[src/rtl/subckt_sig_sequencer.sv]
// Signature-test sequencer for one extracted subcircuit: holds it in reset, drives LFSR
// stimulus, compacts its response into a 16-bit MISR and compares against a golden value.
module subckt_sig_sequencer #(
  parameter int STIM_W  = 4,
  parameter int RESP_W  = 1,
  parameter int CNT_W   = 16,
  parameter int LAT     = 3,
  parameter int RST_CYC = 2
) (
  input  logic              I1470,
  input  logic              I1477,
  input  logic              start,
  input  logic              abort,
  input  logic [15:0]       seed,
  input  logic [CNT_W-1:0]  n_vectors,
  input  logic [15:0]       golden_sig,
  input  logic [RESP_W-1:0] resp_i,
  output logic [STIM_W-1:0] stim_o,
  output logic              dut_rst_o,
  output logic              busy,
  output logic              done,
  output logic              pass,
  output logic [15:0]       signature
);

  // One spare bit so n_vectors + LAT never wraps the phase counter.
  localparam int K_W = CNT_W + 1;
  localparam logic [K_W-1:0] RST_LAST = K_W'(RST_CYC - 1);
  localparam logic [K_W-1:0] LAT_K    = K_W'(LAT);

  typedef enum logic [2:0] {
    IDLE  = 3'd0,
    RST   = 3'd1,
    APPLY = 3'd2,
    FLUSH = 3'd3,
    DONE  = 3'd4
  } state_t;

  state_t           state, state_nxt;
  logic [K_W-1:0]   cnt, cnt_nxt;
  logic [K_W-1:0]   apply_last, flush_last;
  logic [CNT_W-1:0] n_lat;
  logic [15:0]      lfsr, misr;
  logic             accept, capture;

  function automatic logic [15:0] shift16(input logic [15:0] v);
    return {v[14:0], v[15] ^ v[13] ^ v[12] ^ v[10]};
  endfunction

  assign apply_last = {1'b0, n_lat} - K_W'(1);
  assign flush_last = {1'b0, n_lat} + LAT_K - K_W'(1);

  assign busy      = (state == RST) || (state == APPLY) || (state == FLUSH);
  assign dut_rst_o = !((state == APPLY) || (state == FLUSH));
  assign stim_o    = (state == APPLY) ? lfsr[STIM_W-1:0] : '0;
  assign done      = (state == DONE) && !abort;
  // cnt runs continuously from the first APPLY cycle, so it is the response index k.
  assign capture   = ((state == APPLY) || (state == FLUSH)) && (cnt >= LAT_K);

  always_comb begin
    state_nxt = state;
    cnt_nxt   = cnt;
    accept    = 1'b0;
    case (state)
      IDLE: begin
        cnt_nxt = '0;
        if (start) begin
          accept    = 1'b1;
          state_nxt = RST;
        end
      end
      RST: begin
        if (cnt == RST_LAST) begin
          cnt_nxt   = '0;
          state_nxt = (n_lat == '0) ? DONE : APPLY;
        end else begin
          cnt_nxt = cnt + K_W'(1);
        end
      end
      APPLY: begin
        cnt_nxt = cnt + K_W'(1);
        if (cnt == apply_last) state_nxt = FLUSH;
      end
      FLUSH: begin
        cnt_nxt = cnt + K_W'(1);
        if (cnt == flush_last) state_nxt = DONE;
      end
      DONE: begin
        cnt_nxt   = '0;
        state_nxt = IDLE;
      end
      default: begin
        cnt_nxt   = '0;
        state_nxt = IDLE;
      end
    endcase
    // abort overrides every transition, including a start seen in IDLE.
    if (abort) begin
      accept    = 1'b0;
      cnt_nxt   = '0;
      state_nxt = IDLE;
    end
  end

  always_ff @(posedge I1470 or posedge I1477) begin
    if (I1477) begin
      state     <= IDLE;
      cnt       <= '0;
      n_lat     <= '0;
      lfsr      <= '0;
      misr      <= '0;
      pass      <= 1'b0;
      signature <= '0;
    end else begin
      state <= state_nxt;
      cnt   <= cnt_nxt;
      if (accept) begin
        n_lat <= n_vectors;
        lfsr  <= (seed == 16'h0000) ? 16'hACE1 : seed;
        misr  <= '0;
        pass  <= 1'b0;
      end else begin
        if (state == APPLY) lfsr <= shift16(lfsr);
        if (capture)        misr <= shift16(misr) ^ 16'(resp_i);
      end
      if (abort) begin
        pass <= 1'b0;
      end else if (state == DONE) begin
        pass      <= (misr == golden_sig);
        signature <= misr;
      end
    end
  end

endmodule

[config.mk]
export PLATFORM = ihp-sg13g2
export DESIGN_NAME = subckt_sig_sequencer
export DESIGN_NICKNAME = d
export VERILOG_FILES = /design/src/rtl/subckt_sig_sequencer.sv
export SDC_FILE = /design/constraint.sdc
export NUM_CORES = 1
export LEC_CHECK = 0
export BUFFER_PORTS_ARGS = -buffer_cell sg13g2_buf_4
export CORE_AREA = 20 20 158 161
export CTS_CLUSTER_SIZE = 6
export DETAILED_ROUTE_END_ITERATION = 6
export DIE_AREA = 0 0 178 181
export PLACE_DENSITY = 0.73
export SETUP_SLACK_MARGIN = 0.1
export SYNTH_ARGS = -nofsm -noshare
export SYNTH_HDL_FRONTEND = slang
export SYNTH_SLANG_ARGS = --single-unit
[constraint.sdc]
create_clock -name I1470 -period 1.75 [get_ports I1470]
set_input_delay 0.0875 -clock I1470 [delete_from_list [all_inputs] [get_ports I1470]]
set_output_delay 0.0875 -clock I1470 [all_outputs]
set_load 0.005 [all_outputs]
==> results.cfg, run 1 <==
[timing]
max_freq_mhz = 616
setup_viol = 0
rsz0062_at_grt = yes
maxSlewViolCount = 0
hold_viol = 0
worstMarginPinSlew_ns = 0.343
period_minus_slack_ns = 1.62
slew-limit-headroom_pct = 86.3
finClkSkew_ns = 0.00429
finalSetupTns_ns = 0
drv_fanout = 1
period_share_pct = 92.7

[cells_and_area]
diodes = 0
final_common_cell = dfrbpq_1
final_nets = 788
nFillCells = 951
final_cell_mix = dfrbpq_1 (83), buf_4 (77), nand2_1 (71)
drive_above_1_share_pct = 15.2
final_cells = 744
area_growth_pct = 21.1

[floorplan]
coreArea_um2 = 18700
die_h_um = 181
dieArea_um2 = 32200
start_util_pct = 50.8
io_pins = 77
rows = 36
die_w_um = 178
tap_cells = 0

[global_routing]
grt_usage_pct = 8.11
grt_antenna_before_repair = 0
grt_pass1_vias = 4658
grt_max_degree = 17
grt_pass1_wl_um = 30300
grt_overflow_total = 0

[placed_design]
hpwl_um = 14800
io_buffers = 76
place_inst = 669
gp_congestion = 0.483

[cts]
cts_tree = done
htree_levels = 4
cts_sinks = 85
cts.clk_slew.worst_paths_ns = 0.04
ctsRootBufferMaster = buf_4
clock_path_buffers = 2
cts_buffers = 17
clk_latency_ns = 0.34

[worst_setup_path]
crit_family = simple AND/OR/NAND/NOR gates
required_ns = 1.94
cp_slowest_cell = dfrbpq_1
crit_buf_inv = 0
crit_arrival_ns = 1.81
max_stage_delay_ns = 0.24
crit_top_cell = nand4_1
start_kind = flop
path_cells = nor4_2 > and2_2 > nand4_1 > xor2_1 > nand4_1 > or4_1 > a221oi_1
path_max_fanout = 8
crit_type = flop to flop
endpoint_kind = flop

[logic_synthesis]
synth_area_um2 = 9510
seq_area_frac_synth_pct = 43.8
synth_ff_type = dfrbpq_1
ys_types = 35
synthCells = 595
synth_warnings = 1
syn-mean-instance-area_um2 = 16.0
yosys_register_bits = 85
syn_nets = 648

[min_path]
hold_class = input pin to flop

[detailed_routing]
ant_nets = 0
drt-metal2-wl_um = 10600
initialDrtViolationCount = 251
avgRoutedWirePerCell_um = 26.0
drc_errors = 0
wl_metal3_um = 7840
num_vias = 4717
drt_pass1_iterations = 5
dr.max_layer_used = Metal5
routed_via_density = 6.34
route.metal4.wl_um = 887
totalWireLength_um = 19300

[outcome]
violations = max-fanout violations
outcome = finished, violations left

[pwr]
leakage_nw = 531
ir_drop_mv = 5.79
fin_total_pwr_mw = 6.63
power_density_nw_per_um2 = 575

[job]
timing.max_cap.violations = 0
-- cell usage after synthesis, types with 13 or more instances --
master | number | share of area (%)
buf_1 | 22 | 1.7
o21ai_1 | 38 | 3.6
mux2_1 | 32 | 6.1
xor2_1 | 29 | 4.4
a21oi_1 | 43 | 4.1
and2_1 | 18 | 1.7
nor4_1 | 16 | 1.8
nor2_1 | 47 | 3.6
nor2b_1 | 17 | 1.6
inv_1 | 13 | 0.74
nand3_1 | 19 | 1.8
dfrbpq_1 | 85 | 44
buf_2 | 16 | 1.5
xnor2_1 | 26 | 4.0
nand2_1 | 71 | 5.4
-- state kept, by name, summed over array words and instances (netlist names) --
name and flops:
cnt 17, lfsr 16, misr 16, n_lat 16, pass 1, signature 16
state 3
-- stage by stage --
step | setup slack, ns | hold slack [ns] | area [µm²] | utilization (%)
2_1_floorplan | 0.284 | 0.183 | 9520 | -
3_3_place_gp | 0.147 | 0.251 | 10400 | 55.4
3_5_place_dp | 0.0569 | 0.254 | 10400 | 55.4
4_1_cts | 0.110 | 0.0591 | 11400 | 60.8
5_1_grt | 0.0362 | 0.0991 | 11500 | 61.4
6_report | 0.127 | 0.0765 | 11500 | 61.4
-- tightest hold or removal path: cells and delay by family --
| family | cells | cell delay, ns |
|---|---|---|
| compound gates | 2 | 0.12 |
| simple gates | 2 | 0.11 |
| buf+inv | 1 | 0.06 |
-- repair_timing --
item | CTS | global route
setup endpoints to repair | 1 | 21
setup buffers | 1 | 12
hold endpoints to repair | 33 | 0
pin swaps | 1 | 10
resized for setup | 1 | 7
hold buffers | 34 | 0
-- power breakdown --
| group | internal (mW) | switching (mW) | total (mW) |
|---|---|---|---|
| clock | 0.709 | 0.518 | 1.23 |
| sequential | 3.26 | 0.311 | 3.57 |
| combinational | 0.897 | 0.933 | 1.83 |
| total | 4.86 | 1.76 | 6.63 |
-- kinds of logic (layout without fill, tap and decap cells) --
family / Yosys count / after routing / share of synthesized area (%)
flops: 85 / 85 / 43.8
simple gates: 260 / 260 / 24.8
mux: 32 / 32 / 6.10
compound gates: 96 / 96 / 9.70
xor+xnor: 55 / 55 / 8.39
buf+inv: 67 / 216 / 7.25
-- metal layers --
| layer | global-route usage (%) | up-vias |
|---|---|---|
| Metal4 | 0.0689 | 2 |
| Metal1 | - | 2391 |
| Metal2 | 21.5 | 2142 |
| Metal3 | 11.8 | 182 |
| Metal5 | 0 | - |
-- final timing paths --
| check | endpoint | from | slack (ns) | cells after the start |
|---|---|---|---|---|
| min in group asynchronous | signature[5]$_DFFE_PP0P_ | I1477 | 0.16 | 3 |
| max in group asynchronous | n_lat[9]$_DFFE_PP0P_ | I1477 | 1.26 | 4 |
| setup reg to reg | state[0]$_DFFE_PP0P_ | n_lat[1]$_DFFE_PP0P_ | 0.13 | 7 |
| setup / recovery | state[0]$_DFFE_PP0P_ | n_lat[1]$_DFFE_PP0P_ | 0.13 | 7 |
| hold / removal | lfsr[0]$_DFFE_PP0P_ | start | 0.08 | 5 |
| hold reg to reg | lfsr[0]$_DFFE_PP0P_ | lfsr[0]$_DFFE_PP0P_ | 0.28 | 2 |
-- area by class of cell --
cell class | count | area (µm²) | share of cell area, %
Multi-Input combinational cell | 443 | 4690 | 40.7
Sequential cell | 85 | 4170 | 36.2
Timing Repair Buffer | 175 | 2140 | 18.6
Clock buffer | 17 | 392 | 3.40
Inverter | 13 | 74.4 | 0.646
Clock inverter | 11 | 59.9 | 0.520
(Power assumes the default switching activity.)
==> inputs of run 2 (changes only) <==
--- a/config.mk
+++ b/config.mk
@@ -6,10 +6,10 @@
 export NUM_CORES = 1
 export LEC_CHECK = 0
 export BUFFER_PORTS_ARGS = -buffer_cell sg13g2_buf_4
-export CORE_AREA = 20 20 158 161
+export CORE_AREA = 18 18 156 159
 export CTS_CLUSTER_SIZE = 6
 export DETAILED_ROUTE_END_ITERATION = 6
-export DIE_AREA = 0 0 178 181
+export DIE_AREA = 0 0 174 177
 export PLACE_DENSITY = 0.73
 export SETUP_SLACK_MARGIN = 0.1
 export SYNTH_ARGS = -nofsm -noshare
==> results.cfg, run 2 (synthesis results as in run 1) <==
[global_routing]
grt_usage_pct = 8.28
grt_antenna_before_repair = 0
grt_max_degree = 17
grt_overflow_total = 0
grt_pass1_wl_um = 29900
grt_pass1_vias = 4579

[job]
timing.max_cap.violations = 0

[detailed_routing]
totalWireLength_um = 18700
drc_errors = 0
num_vias = 4573
ant_nets = 0
initialDrtViolationCount = 293
routed_via_density = 6.27
avgRoutedWirePerCell_um = 25.7
drt_pass1_iterations = 4

[outcome]
outcome = finished, violations left
violations = max-fanout violations

[cells_and_area]
final_common_cell = dfrbpq_1
diodes = 0
final_nets = 773
largest_reg_flops = 17
finish.instance_area_um2 = 11700
final_core_util_pct = 60.6
area_growth_pct = 22.7
largest_register = cnt
final_cells = 729
final_cell_mix = dfrbpq_1 (84), buf_4 (76), nand2_1 (71)
drive_above_1_share_pct = 15.4

[placed_design]
hpwl_um = 14400
io_buffers = 76
place_inst = 667
place_area_um2 = 10400
gp_congestion = 0.515

[floorplan]
io_pins = 77
die_w_um = 174
rows = 37
tap_cells = 0
start_util_pct = 49.4
dieArea_um2 = 30800
die_h_um = 177
coreArea_um2 = 19300

[min_path]
hold_class = input pin to flop
min_path_cells = 3

[cts]
cts_buffers = 17
cts_sinks = 85
clk_latency_ns = 0.29
ctsRootBufferMaster = buf_8
clock_path_buffers = 2
cts.clk_slew.worst_paths_ns = 0.03
htree_levels = 4
cts_tree = done

[timing]
worstMarginPinSlew_ns = 0.351
max_freq_mhz = 616
setup_viol = 0
maxSlewViolCount = 0
period_minus_slack_ns = 1.62
drv_fanout = 1
finClkSkew_ns = 0.00359
period_share_pct = 92.7
hold_viol = 0
rsz0062_at_grt = yes
slew-limit-headroom_pct = 86.0
timing.hold.ws_ns = 0.0229

[worst_setup_path]
path_max_fanout = 8
required_ns = 1.90
reg2reg_depth = 8
crit_type = flop to flop
crit_arrival_ns = 1.77
endpoint_kind = flop
start_kind = flop

[pwr]
leakage_nw = 564
power_density_nw_per_um2 = 633
ir_drop_mv = 17.5
## run 2: metal layers
metal	part of all wire, %	track usage (%)	wire length (µm)	up-vias
Metal4	5.2	0.0897	975	5
Metal3	39	11.4	7380	146
Metal5	0.28	0	53	-
Metal2	55	23.3	10300	2067
Metal1	-	-	-	2355
## run 2: metrics by stage
stage / setup slack, ns / power (mW) / setup TNS, ns
5_1_grt: -0.000315 / 7.72 / -0.000315
2_1_floorplan: 0.284 / 4.89 / 0
6_report: 0.128 / 7.38 / 0
3_3_place_gp: 0.195 / 5.24 / 0
4_1_cts: 0.108 / 7.37 / 0
3_5_place_dp: 0.108 / 5.29 / 0
## run 2: power by group
part / internal, mW / switching, mW
clock network: 1.38 / 0.630
logic: 0.876 / 0.896
registers: 3.26 / 0.331
## run 2: final timing paths
check | startpoint | to | slack, ns
min in group asynchronous | I1477 | misr[5]$_DFFE_PP0P_ | 0.03
max in group asynchronous | I1477 | n_lat[12]$_DFFE_PP0P_ | 1.20
min | seed[6] | lfsr[6]$_DFFE_PP0P_ | 0.02
max reg2reg | n_lat[8]$_DFFE_PP0P_ | state[0]$_DFFE_PP0P_ | 0.13
max | n_lat[8]$_DFFE_PP0P_ | state[0]$_DFFE_PP0P_ | 0.13
min reg2reg | lfsr[0]$_DFFE_PP0P_ | lfsr[0]$_DFFE_PP0P_ | 0.28
## run 2: what timing repair did
item                       in CTS  in global routing
setup buffers                   0                 10
hold buffers                   24                  0
gates resized for setup         1                  6
setup endpoints to repair       3                 14
cloned                          0                  0
pin swaps                       1                  8
hold endpoints to repair       24                  0
## run 2: area by class of cell
type / count / area (µm²)
clock buffers: 17 / 749
clock inverters: 11 / 59.9
fillers: 965 / 7600
inverters: 13 / 72.6
multi-input cells: 443 / 4680
flip-flops and latches: 85 / 4170
repair buffers: 160 / 1940
## run 2: critical path: stages (launching register included)
cell,delay (ns)
dfrbpq_1,0.23
or3_1,0.20
nor4_2,0.23
nand4_1,0.15
buf_2,0.12
xor2_1,0.08
nand4_1,0.14
or4_1,0.21
a221oi_1,0.14
==> inputs of run 3 (changes only) <==
--- a/config.mk
+++ b/config.mk
@@ -11,6 +11,7 @@
 export DETAILED_ROUTE_END_ITERATION = 6
 export DIE_AREA = 0 0 174 177
 export PLACE_DENSITY = 0.73
+export RECOVER_POWER = 100
 export SETUP_SLACK_MARGIN = 0.1
 export SYNTH_ARGS = -nofsm -noshare
 export SYNTH_HDL_FRONTEND = slang
==> results.cfg, run 3 (synthesis results as in run 1) <==
[outcome]
outcome = finished, violations left
violations = max-fanout violations

[floorplan]
rows = 37
start_util_pct = 49.4
coreArea_um2 = 19300
tap_cells = 0
dieArea_um2 = 30800
io_pins = 77
die_w_um = 174
die_h_um = 177

[detailed_routing]
drt_pass1_iterations = 4
ant_nets = 0
num_vias = 4618
totalWireLength_um = 18800
drc_errors = 0
avgRoutedWirePerCell_um = 25.8
routed_via_density = 6.33
initialDrtViolationCount = 303

[cells_and_area]
diodes = 0
final_nets = 773
multi_input_area_um2 = 4670
drive_above_1_share_pct = 11.1
largest_register = cnt
final_common_cell = dfrbpq_1
final_cells = 729
largest_reg_flops = 17
finish.instance_area_um2 = 11700
nFillCells = 968
layout.area.seq_um2 = 4170
final_core_util_pct = 60.5
final_cell_mix = dfrbpq_1 (84), nand2_1 (71), buf_1 (59)
area_growth_pct = 22.5

[cts]
cts.clk_slew.worst_paths_ns = 0.03
htree_levels = 4
clock_path_buffers = 2
cts_sinks = 85
cts_buffers = 17
cts_tree = done
clk_latency_ns = 0.29
ctsRootBufferMaster = buf_8

[global_routing]
grt_pass1_vias = 4579
grt_antenna_before_repair = 0
grt_overflow_total = 0
grt_max_degree = 17
grt_usage_pct = 8.28
grt_pass1_wl_um = 29900

[timing]
period_share_pct = 92.8
max_freq_mhz = 616
rsz0062_at_grt = yes
period_minus_slack_ns = 1.62
slew-limit-headroom_pct = 85.9
finClkSkew_ns = 0.00348
hold_viol = 0
timing.hold.ws_ns = 0.0224
worstMarginPinSlew_ns = 0.352
setup_viol = 0
maxSlewViolCount = 0
drv_fanout = 1

[worst_setup_path]
rr_endpoint = state[0]$_DFFE_PP0P_
crit_top_cell = nand4_1
path_cells = or3_1 > nor4_2 > nand4_1 > buf_1 > xor2_1 > nand4_1 > or4_1 > a221oi_1
max_stage_delay_ns = 0.23
start_kind = flop
endpoint_kind = flop
cp_slowest_cell = dfrbpq_1
reg2reg_depth = 8
crit_type = flop to flop
path_max_fanout = 8
worstReg2RegStart = n_lat[8]$_DFFE_PP0P_
crit_arrival_ns = 1.77
reg2reg_setup_slack_ns = 0.13
required_ns = 1.90

[pwr]
ir_drop_mv = 11.0
fin_total_pwr_mw = 7.36
power_density_nw_per_um2 = 631
leakage_nw = 560

[min_path]
hp-start = seed[6]
hold_class = input pin to flop
min_to = lfsr[6]$_DFFE_PP0P_
min_path_cells = 3

[placed_design]
place_area_um2 = 10400
place_inst = 667
gp_congestion = 0.515
io_buffers = 76
hpwl_um = 14400

[job]
timing.max_cap.violations = 0
run 3: cell types whose count changed in the layout (fill, tap and decap cells not counted), moves of 2 or more:
| cell | change |
|---|---|
| and4_1 | +2 |
| and4_2 | -2 |
| buf_1 | +3 |
| buf_2 | -3 |
| buf_4 | -22 |
| dlygate4sd1_1 | +2 |
| dlygate4sd2_1 | +20 |
| nor2_1 | +2 |
| nor2_2 | -2 |
run 3: metrics by stage:
| step | setup WS (ns) | TNS, ns |
|---|---|---|
| finish | 0.125 | 0 |
| global route | -0.00501 | -0.00501 |
| CTS | 0.108 | 0 |
| detailed placement | 0.108 | 0 |
| global placement | 0.195 | 0 |
| floorplan | 0.284 | 0 |
run 3: layer usage:
| layer | vias to the layer above | wire (µm) | share of wire (%) | track usage, % |
|---|---|---|---|---|
| Metal1 | 2353 | - | - | - |
| Metal2 | 2102 | 10400 | 55 | 23.3 |
| Metal3 | 161 | 7390 | 39 | 11.4 |
| Metal4 | 2 | 983 | 5.2 | 0.0897 |
| Metal5 | - | 16 | 0.085 | 0 |
run 3: final cells by class:
type | count | share of cell area (%)
multi-input cells | 443 | 40.1
flip-flops and latches | 85 | 35.8
repair buffers | 160 | 16.6
clock buffers | 17 | 6.43
inverters | 13 | 0.607
clock inverters | 11 | 0.514
run 3: worst max path at each step:
stage                          from              endpoint  cells past startpoint
4_1_cts        n_lat[0]$_DFFE_PP0P_  state[0]$_DFFE_PP0P_                      7
6_report       n_lat[8]$_DFFE_PP0P_  state[0]$_DFFE_PP0P_                      8
5_1_grt        n_lat[7]$_DFFE_PP0P_  state[0]$_DFFE_PP0P_                      8
3_5_place_dp   n_lat[3]$_DFFE_PP0P_  state[1]$_DFFE_PP0P_                      7
2_1_floorplan      cnt[3]$_DFF_PP0_     cnt[16]$_DFF_PP0_                     10
3_3_place_gp   n_lat[3]$_DFFE_PP0P_  state[1]$_DFFE_PP0P_                      7
run 3: report_power, final:
part	switching (mW)	internal, mW	total [mW]
Clock	0.632	1.38	2.02
Sequential	0.324	3.26	3.59
Combinational	0.892	0.858	1.75
run 3: worst max-delay path, delay by kind of cell (launching register included):
kind	cells	cell delay [ns]
and+or+nand+nor	5	0.93
AOI/OAI and AO/OA	1	0.14
DFF	1	0.23
buffers and inverters	1	0.12
xor gates and xnor gates	1	0.08
run 3: timing repair:
action                                 in CTS  in global routing
gates resized for setup                     1                  6
hold buffers                               24                  0
endpoints found under the hold margin      24                  0
pin swaps                                   1                  8
setup buffers                               0                 10
setup endpoints to repair                   3                 14
